File: config.mk
export PLATFORM = asap7
export DESIGN_NAME = mem_port_arbiter
export DESIGN_NICKNAME = d
export VERILOG_FILES = /design/src/rtl/mem_port_arbiter_pkg.sv /design/src/rtl/mem_arb_pick.sv /design/src/rtl/mem_port_arbiter.sv
export SDC_FILE = /design/constraint.sdc
export NUM_CORES = 1
export LEC_CHECK = 0
export BUFFER_PORTS_ARGS = -buffer_cell BUFx2_ASAP7_75t_R
export CORE_ASPECT_RATIO = 0.5
export CORE_MARGIN = 1
export CORE_UTILIZATION = 25
export CORNER = BC
export DETAILED_ROUTE_END_ITERATION = 6
export GPL_ROUTABILITY_DRIVEN = 0
export GPL_TIMING_DRIVEN = 1
export HOLD_SLACK_MARGIN = 6.0
export SLEW_MARGIN = 20
export SYNTH_ARGS = -nofsm -noshare
export SYNTH_HDL_FRONTEND = slang
export SYNTH_HIERARCHICAL = 1
export SYNTH_MINIMUM_KEEP_SIZE = 0
export SYNTH_SLANG_ARGS = --single-unit
export TNS_END_PERCENT = 10
File: constraint.sdc
# times in ps, capacitances in fF
create_clock -name clk -period 280 [get_ports clk]
set_input_delay 14 -clock clk [delete_from_list [all_inputs] [get_ports clk]]
set_output_delay 14 -clock clk [all_outputs]
set_load 2 [all_outputs]
File: src/rtl/mem_port_arbiter_pkg.sv
`default_nettype none
// ============================================================================
// Module      : mem_port_arbiter_pkg
// Description : Shared definitions for the core memory port arbiter: FSM state
//               encoding, owner IDs and the default address/data widths that
//               the fetch and execute stages also use.
// Revision    : 1.0  initial release
// ============================================================================
package mem_port_arbiter_pkg;

  // Default bus widths for the 1 MB core memory.
  localparam int unsigned c_ADDR_W = 20;
  localparam int unsigned c_DATA_W = 32;

  // Arbiter FSM states.
  typedef enum logic [1:0] {
    IDLE  = 2'd0,
    ISSUE = 2'd1,
    WAIT  = 2'd2
  } arb_state_e;

  // Transaction owner IDs.
  localparam logic c_OWN_IF = 1'b0;
  localparam logic c_OWN_D  = 1'b1;

endpackage : mem_port_arbiter_pkg
`default_nettype wire

File: src/rtl/mem_arb_pick.sv
`default_nettype none
// ============================================================================
// Module      : mem_arb_pick
// Description : Winner select for the memory port arbiter plus the fetch
//               starvation streak counter. Data wins a collision unless data
//               has already won STARVE_MAX times in a row while fetch waited.
// Ports       : clk, rst_n  - clock, async active-low reset
//               i_if_req    - fetch request
//               i_d_req     - data request
//               i_take      - a grant is issued this cycle (updates streak)
//               o_pick_d    - 1 = data wins, 0 = fetch wins
// Revision    : 1.0  initial release
// ============================================================================
module mem_arb_pick #(
  parameter int unsigned STARVE_MAX = 4
) (
  input  logic clk,
  input  logic rst_n,
  input  logic i_if_req,
  input  logic i_d_req,
  input  logic i_take,
  output logic o_pick_d
);

  localparam logic [3:0] c_STARVE = 4'(STARVE_MAX);

  logic [3:0] r_streak;
  logic       w_pick_d;

  // Fetch alone, or fetch colliding with a saturated streak, wins.
  always_comb begin
    w_pick_d = i_d_req && (!i_if_req || (r_streak != c_STARVE));
  end

  assign o_pick_d = w_pick_d;

  // Streak only counts data grants that actually made fetch wait.
  always_ff @(posedge clk or negedge rst_n) begin
    if (!rst_n) begin
      r_streak <= 4'd0;
    end else if (i_take) begin
      if (w_pick_d && i_if_req) begin
        if (r_streak != c_STARVE) begin
          r_streak <= r_streak + 4'd1;
        end
      end else begin
        r_streak <= 4'd0;
      end
    end
  end

endmodule : mem_arb_pick
`default_nettype wire

File: src/rtl/mem_port_arbiter.sv
`default_nettype none
// ============================================================================
// Module      : mem_port_arbiter
// Description : Serialises fetch (read-only) and execute data (load/store)
//               accesses onto the single-ported core memory, one outstanding
//               transaction at a time, with data priority, bounded fetch
//               starvation and a response timeout.
// Ports       : clk, rst_n                      - clock, async active-low reset
//               if_req/if_addr                  - fetch request
//               if_gnt/if_rvalid/if_rdata       - fetch grant and response
//               d_req/d_we/d_addr/d_wdata       - data request
//               d_gnt/d_rvalid/d_rdata          - data grant and response
//               m_req/m_we/m_addr/m_wdata       - memory request
//               m_ready/m_rvalid/m_rdata        - memory handshake/response
//               err                             - timeout abort pulse
// Revision    : 1.0  initial release
// ============================================================================
module mem_port_arbiter
  import mem_port_arbiter_pkg::*;
#(
  parameter int unsigned ADDR_W      = c_ADDR_W,
  parameter int unsigned DATA_W      = c_DATA_W,
  parameter int unsigned STARVE_MAX  = 4,
  parameter int unsigned TIMEOUT_CYC = 255
) (
  input  logic              clk,
  input  logic              rst_n,
  input  logic              if_req,
  input  logic [ADDR_W-1:0] if_addr,
  output logic              if_gnt,
  output logic              if_rvalid,
  output logic [DATA_W-1:0] if_rdata,
  input  logic              d_req,
  input  logic              d_we,
  input  logic [ADDR_W-1:0] d_addr,
  input  logic [DATA_W-1:0] d_wdata,
  output logic              d_gnt,
  output logic              d_rvalid,
  output logic [DATA_W-1:0] d_rdata,
  output logic              m_req,
  output logic              m_we,
  output logic [ADDR_W-1:0] m_addr,
  output logic [DATA_W-1:0] m_wdata,
  input  logic              m_ready,
  input  logic              m_rvalid,
  input  logic [DATA_W-1:0] m_rdata,
  output logic              err
);

  // Timeout fires on the WAIT cycle whose count is the last one allowed.
  localparam logic [7:0] c_TMO_LAST = 8'(TIMEOUT_CYC - 1);

  arb_state_e        r_state;
  logic              r_owner;
  logic              r_we;
  logic [7:0]        r_tmo;

  logic              w_take;
  logic              w_pick_d;
  logic              w_tmo_hit;
  logic              w_done;
  logic [DATA_W-1:0] w_resp_data;

  assign w_take    = (r_state == IDLE) && (if_req || d_req);
  assign w_tmo_hit = (r_state == WAIT) && !m_rvalid && (r_tmo == c_TMO_LAST);
  assign w_done    = (r_state == WAIT) && (m_rvalid || w_tmo_hit);
  // Stores and aborted transactions return zero data.
  assign w_resp_data = (m_rvalid && !r_we) ? m_rdata : '0;

  mem_arb_pick #(
    .STARVE_MAX (STARVE_MAX)
  ) u_pick (
    .clk      (clk),
    .rst_n    (rst_n),
    .i_if_req (if_req),
    .i_d_req  (d_req),
    .i_take   (w_take),
    .o_pick_d (w_pick_d)
  );

  always_ff @(posedge clk or negedge rst_n) begin
    if (!rst_n) begin
      r_state   <= IDLE;
      r_owner   <= c_OWN_IF;
      r_we      <= 1'b0;
      r_tmo     <= 8'd0;
      if_gnt    <= 1'b0;
      if_rvalid <= 1'b0;
      if_rdata  <= '0;
      d_gnt     <= 1'b0;
      d_rvalid  <= 1'b0;
      d_rdata   <= '0;
      m_req     <= 1'b0;
      m_we      <= 1'b0;
      m_addr    <= '0;
      m_wdata   <= '0;
      err       <= 1'b0;
    end else begin
      // Grant, response and error outputs are single-cycle pulses.
      if_gnt    <= 1'b0;
      d_gnt     <= 1'b0;
      if_rvalid <= 1'b0;
      d_rvalid  <= 1'b0;
      err       <= 1'b0;

      case (r_state)
        IDLE: begin
          if (w_take) begin
            r_state <= ISSUE;
            m_req   <= 1'b1;
            if (w_pick_d) begin
              r_owner <= c_OWN_D;
              r_we    <= d_we;
              d_gnt   <= 1'b1;
              m_we    <= d_we;
              m_addr  <= d_addr;
              m_wdata <= d_wdata;
            end else begin
              r_owner <= c_OWN_IF;
              r_we    <= 1'b0;
              if_gnt  <= 1'b1;
              m_we    <= 1'b0;
              m_addr  <= if_addr;
              m_wdata <= '0;
            end
          end
        end

        ISSUE: begin
          if (m_ready) begin
            r_state <= WAIT;
            m_req   <= 1'b0;
            m_we    <= 1'b0;
            r_tmo   <= 8'd0;
          end
        end

        WAIT: begin
          if (w_done) begin
            r_state <= IDLE;
            err     <= w_tmo_hit;
            if (r_owner == c_OWN_D) begin
              d_rvalid <= 1'b1;
              d_rdata  <= w_resp_data;
            end else begin
              if_rvalid <= 1'b1;
              if_rdata  <= w_resp_data;
            end
          end else begin
            r_tmo <= r_tmo + 8'd1;
          end
        end

        default: r_state <= IDLE;
      endcase
    end
  end

endmodule : mem_port_arbiter
`default_nettype wire

==> impl_results.md, run 1 <==
- Status: complete, no violations
- Tcrit/Tclk final: 96.80%
- Area occupied by multi-input gates: 26.94 µm²
- Post-synth cell types: 26
- GR Util All Layers: 7.048%
- Max Root-Sink Buffers: 2
- Reg-to-reg critical path startpoint: u_pick/r_streak[1]$_DFFE_PN0P_
- Final Power: 4.093 mW
- DR iter-0 viols: 313
- Post-layout util: 42.04%
- Main combinational cell family by area after synthesis: compound AO/OA/AOI/OAI gates
- CTS tree: done
- Sink of the worst hold path: m_addr[7]$_DFFE_PN0P_
- M4 wire len: 206 µm
- Global-route wire length before repair: 4052 µm
- Synth top area cells: DFFASRHQNx1, AO32x1, INVx1
- TNS Setup: 0 ps
- Drt pass-1 iters: 4
- Flop2flop setup slack: 9 ps
- Peak VDD IR: 7587 µV
- Worst-path maximum fanout: 15
- RSZ-0062 raised after global routing: false
- Row Count: 49
- Final slew viol count: 0
- Seq/Total Area, Yosys: 58.32%
- Clk Latency, worst-skew pair: 59 ps
- Clock Root Buffer: BUFx8
- Path depth of the worst reg2reg path: 10
- Die Y: 15.44 µm
- Min-Delay Path Class: in2reg
- Kind of critical path: reg2reg
- Wire per inst: 1.842 µm
- Share of cells above drive strength 1: 50.63%
- Grt ovf: 0
- Final hold viol count: 0
- Critical path required time: 323 ps
- Post-synthesis simple-gate area fraction: 9.182%
- Initial Util: 25.45%
- Total CTS buffers: 17
- IO Port Bufs: 233
- Max-cap violations: 0
- Crit end category: flop
- Leak: 70.24 nW
- Fin crit period: 271.0 ps
- Yosys reg bits: 139
- Antenna Cells: 0
- XOR/XNOR Fraction of Synth Area: 0%
- DRC Markers: 0
- Die area: 446.1 µm²
- Critical Path Source Type: flop
- Worst Skew: 4.948 ps
- Reg clk slew, reported paths: 10 ps
- Synthesized instance count: 607
- Hpwl dp: 1738 µm
- # setup viols final: 0
- Compound-Gate Fraction of Synth Area: 20.64%
- Maximum clock frequency: 3689 MHz
- Wire length on M3: 1472 µm
- Top_reg_cell synth: DFFASRHQNx1
- Synth area leader: DFFASRHQNx1
- Final wirelength: 2715 µm
- Net count, final: 1449
- Crit path DAT: 314 ps
- Synthesized area per cell: 0.1489 µm²
- PD cells: 27420 nW/µm²
- Synth Cell Area: 90.35 µm²
- Layout overhead on the synthesized area: 65.21%
- Placed Instance Area: 114.7 µm²
- Wl on M2: 805 µm
- Top-area cell type share of the netlist area: 58.32%
- Yosys warns: 33
- R2R Path End: m_addr[12]$_DFFE_PN0P_
- Max-slew headroom: 53.58%
- Fillers: 1696
- Commonest cells post-synth: INVx1, DFFASRHQNx1, AO32x1, AO21x1, AND3x1
- Post-synth ARST share: 100.0%
- Via/cell ratio: 6.083
- Design Area, Final: 149.3 µm²
- Adder-Cell Fraction of Synth Area: 0%
- Vias: 8966
- Storage element area: 52.69 µm²
- Hold Crit Start: d_addr[7]
- Top-Level Pins: 234
- Hold Path Depth: 6
- H-tree depth: 4
- Worst Max-Slew Pin Slew: 148.5 ps
- Most common cell in the netlist: INVx1
- Vias in the first global route: 8227
- Largest net degree at the start of global routing: 66
- Die W: 28.89 µm
- DRT antenna net count: 0
- Floorplan Core Area: 355.1 µm²
- Clock tree sinks: 139
[sequential cells by signal, indices dropped and copies added (netlist names)]
name and cells:
d_rdata 32, d_rvalid 1, err 1, if_rvalid 1, m_we 1, u_pick/r_streak 4
r_state 2, d_gnt 1, m_wdata 32, r_we 1, if_gnt 1, m_addr 20
r_owner 1, if_rdata 32, m_req 1, r_tmo 8
[cell families (layout without fill, tap and decap cells)]
group | after synthesis | in the layout
other cells | 2 | 139
compound gates | 171 | 171
simple gates | 91 | 91
buf+inv | 204 | 811
flops | 139 | 139
[per-stage QoR]
step	setup WS, ps	hold WS, ps	instances
6_report	8.950	7.683	1474
5_1_grt	0.7049	6.042	1474
4_1_cts	32.15	-23.70	1324
3_5_place_dp	46.61	29.51	1071
3_3_place_gp	49.76	29.10	1071
2_1_floorplan	66.91	-2.904	744
[worst max-delay path, cell delays in order, from the launching register on]
cell	delay [ps]
DFFASRHQNx1	58
NAND2x1	21
OR3x1	16
OA21x2	33
BUFx3	32
NAND2x1	8
BUFx2	13
OA211x2	26
BUFx2	15
AOI21x1	8
BUFx2	17
[metal layers]
layer  up-vias  global-route usage, %
M7           -                      0
M6           0                      0
M5           2                  3.984
M4         249                  2.022
M3         638                  15.38
M2        4734                  12.94
M1        3343                      -
[power breakdown]
| group | total [mW] | internal (mW) | switching (mW) |
|---|---|---|---|
| Clock | 1.02 | 0.645 | 0.377 |
| Combinational | 1.76 | 0.881 | 0.882 |
| Sequential | 1.31 | 1.14 | 0.163 |
[worst max path at each step]
stage	startpoint	endpoint	slack (ps)
after floorplan	u_pick/r_streak[1]$_DFFE_PN0P_	m_addr[10]$_DFFE_PN0P_	67
after global placement	r_tmo[2]$_DFFE_PN0P_	if_rdata[27]$_DFFE_PN0P_	50
after detailed placement	r_tmo[2]$_DFFE_PN0P_	if_rdata[20]$_DFFE_PN0P_	47
after CTS	r_tmo[2]$_DFFE_PN0P_	if_rdata[23]$_DFFE_PN0P_	32
after global routing	u_pick/r_streak[1]$_DFFE_PN0P_	m_addr[12]$_DFFE_PN0P_	0.7
final	u_pick/r_streak[1]$_DFFE_PN0P_	m_addr[12]$_DFFE_PN0P_	9
[area by class of cell]
type | instances | area share, %
Sequential cell | 139 | 35.30
Tie cell | 139 | 4.073
Inverter | 163 | 4.776
Clock buffer | 22 | 4.112
Timing Repair Buffer | 616 | 30.37
Clock inverter | 10 | 0.9181
Tap cell | 123 | 2.403
Multi-Input combinational cell | 262 | 18.05
[timing repair]
item                                   4_1_cts  5_1_grt
gates resized for setup                      0        0
hold buffers                               221      150
setup buffers                                0        0
endpoints found under the hold margin      162       38
[cell usage in the layout (no fill, tap or decap), drive strengths merged]
cell type,n
INV,171
AND5,1
AOI21,21
OA21,6
OR5,1
AO22,1
AND3,37
OAI22,1
NAND2,28
OR3,8
BUF,638
AND4,2
DFFASRHQN,139
OAI21,9
NOR2,4
CKINVDC,2
TIEHI,139
OR4,3
AO32,69
OA211,21
OR2,2
NAND3,1
AND2,4
AO21,43
(Power assumes the default switching activity.)
==> run 2: changes to the inputs <==
--- a/config.mk
+++ b/config.mk
@@ -15,4 +15,5 @@
 export GPL_TIMING_DRIVEN = 1
 export HOLD_SLACK_MARGIN = 6.0
+export SETUP_SLACK_MARGIN = 30.0
 export SLEW_MARGIN = 20
 export SYNTH_ARGS = -nofsm -noshare
==> constraint.sdc (replaced) <==
# times in ps, capacitances in fF
create_clock -name clk -period 280 [get_ports clk]
set_input_delay 56 -clock clk [delete_from_list [all_inputs] [get_ports clk]]
set_output_delay 56 -clock clk [all_outputs]
set_load 2 [all_outputs]
==> run 2 against run 1 <==
Total power decreased by 8.4%. Critical path depth decreased by 5. Clock power about the same.
==> impl_results.md, run 2 (synthesis gave the netlist of run 1 again) <==
- Place WS: 47.07 ps (+0.4573 ps)
- Initial Util: 25.45% (unchanged)
- DRC Markers: 0 (unchanged)
- Layout overhead on the synthesized area: 35.37%
- PD cells: 30670 nW/µm² (+12%)
- Placed Instance Area: 114.7 µm² (about the same)
- Total setup buffers inserted after CTS: 0 (unchanged)
- CP peak stage delay: 54 ps (-4 ps)
- Vias in the first global route: 6973 (-15%)
- Post-layout util: 34.45% (-7.6 points)
- Worst path bufs/invs: 0 (-4)
- Net count, final: 1079 (-26%)
- IO Port Bufs: 233 (unchanged)
- Max-slew headroom: 53.66% (+0.084 points)
- Antenna Cells: 0 (unchanged)
- Worst Max-Slew Pin Slew: 148.3 ps (-0.2672 ps)
- Flop2flop setup slack: 36 ps (+27 ps)
- Reg-to-reg critical path startpoint: r_tmo[2]$_DFFE_PN0P_
- Final Non-Filler Cells: 1102 (-25%)
- H-tree depth: 4 (unchanged)
- Tcrit/Tclk final: 87.11% (-9.7 points)
- Final setup margin: 36.10 ps (+27.15 ps)
- R2R Path End: d_rdata[23]$_DFFE_PN0P_
- Max Root-Sink Buffers: 2 (unchanged)
- TNS Setup: 0 ps (unchanged)
- Worst Skew: 4.808 ps (-0.1401 ps)
- Final slew viol count: 0 (unchanged)
- Crit path DAT: 295 ps (-19 ps)
- Design Area, Final: 122.3 µm² (-18%)
- DRT antenna net count: 0 (unchanged)
- CP endpoint: d_rdata[23]$_DFFE_PN0P_
- Die Y: 15.44 µm (unchanged)
- Status: complete, no violations
- GR Util All Layers: 6.345% (-0.70 points)
- Die area: 446.1 µm² (unchanged)
- Hpwl dp: 1737 µm (about the same)
- Floorplan Core Area: 355.1 µm² (unchanged)
- Max-cap violations: 0 (unchanged)
- CP Depth: 5 (-5)
- Min Hold Slack: 5.358 ps (-2.325 ps)
- Min-Delay Path Class: in2async
- Critical path required time: 331 ps (+8 ps)
- Via/cell ratio: 6.567 (+8.0%)
- Grt ovf: 0 (unchanged)
- Clock tree sinks: 139 (unchanged)
- Final Power: 3.751 mW (-8.4%)
- Final hold viol count: 0 (unchanged)
- Die W: 28.89 µm (unchanged)
- Drt pass-1 iters: 4 (unchanged)
- Wire length on M3: 1212 µm (-18%)
- Fin crit period: 243.9 ps (-27.15 ps)
- DR iter-0 viols: 145 (-54%)
- Global-route wire length before repair: 3602 µm (-11%)
- Worst-path maximum fanout: 33 (+18)
- Placed Instances: 1071 (unchanged)
- Peak VDD IR: 6240 µV (-18%)
- Top flop regs: d_rdata: 32 flops, if_rdata: 32 flops, m_wdata: 32 flops
- Kind of critical path: reg2reg
- RSZ-0062 raised after global routing: false
- Wl on M2: 749 µm (-7.0%)
- Path depth of the worst reg2reg path: 5 (-5)
- Leak: 53.06 nW (-24%)
- Largest net degree at the start of global routing: 58 (-12%)
- CP delay by family, top: simple AND/OR/NAND/NOR gates
- Row Count: 49 (unchanged)
- Top-Level Pins: 234 (unchanged)
- Vias: 7237 (-19%)
- Critical Path Source Type: flop
- Beginning of the critical path: r_tmo[2]$_DFFE_PN0P_
- Commonest non-fill, non-tap cell in the layout: BUFx2
- CTS tree: done
- Critical-path top delay cell: DFFASRHQNx1
- Most frequent cells in the layout: BUFx2, INVx1, DFFASRHQNx1, TIEHIx1, AO32x1
- Total CTS buffers: 17 (unchanged)
- Critical-path cell list: OR4x1, OR5x1, AOI21x1, NAND2x2, AO32x1
- Clock Root Buffer: BUFx8
- Wire per inst: 2.117 µm (+15%)
- Share of cells above drive strength 1: 31.87% (-19 points)
- Crit end category: flop
- Post_cts resized: 0 (unchanged)
- Clk Latency, worst-skew pair: 59 ps (about the same)
- Maximum clock frequency: 4100 MHz (+11%)
- Reg clk slew, reported paths: 10 ps (about the same)
- M4 wire len: 169 µm (-18%)
- Final wirelength: 2333 µm (-14%)
- # setup viols final: 0 (unchanged)
run 2: cell type report:
type	count	area (µm²)
inverters	163	7.130
fillers	1754	232.8
flip-flops and latches	139	52.69
well taps	123	3.587
clock inverters	10	1.575
repair buffers	246	18.30
tie cells	139	6.080
multi-input cells	262	26.94
clock buffers	20	6.007
run 2: worst register-to-register path, delay by kind of cell, from the launching register on:
kind             cells  stage delay [ps]
flip-flops           1               54
AO/OA/AOI/OAI        2               78
AND/OR/NAND/NOR      3              105
run 2: layer usage:
layer / up-vias / share of wire [%] / global-route usage, %
M7: - / 0 / 0
M6: 0 / 0 / 0
M5: 0 / 8.7 / 3.319
M4: 235 / 7.2 / 2.186
M3: 492 / 52 / 13.46
M2: 3909 / 32 / 12.01
M1: 2601 / - / -
run 2: what timing repair did:
action | CTS | global route
endpoints found under the hold margin | 0 | 2
hold buffers | 0 | 1
setup endpoints to repair | 0 | 2
run 2: worst min-delay path by stage:
stage	start	end	slack, ps	cells after the start
after floorplan	m_addr[18]$_DFFE_PN0P_	m_addr[18]$_DFFE_PN0P_	38	1
after global placement	m_addr[12]$_DFFE_PN0P_	m_addr[12]$_DFFE_PN0P_	39	1
after detailed placement	m_addr[14]$_DFFE_PN0P_	m_addr[14]$_DFFE_PN0P_	39	1
after CTS	rst_n	m_addr[14]$_DFFE_PN0P_	6	1
after global routing	m_rdata[18]	if_rdata[18]$_DFFE_PN0P_	8	2
final	rst_n	m_addr[14]$_DFFE_PN0P_	5	1
run 2: power by group:
part           switching (mW)  total [mW]  leakage, nW  internal (mW)
sequential              0.158        1.30         15.4           1.14
clock                   0.374        1.02         6.79          0.641
combinational           0.792        1.43         30.9          0.642
total                    1.32        3.75         53.1           2.43
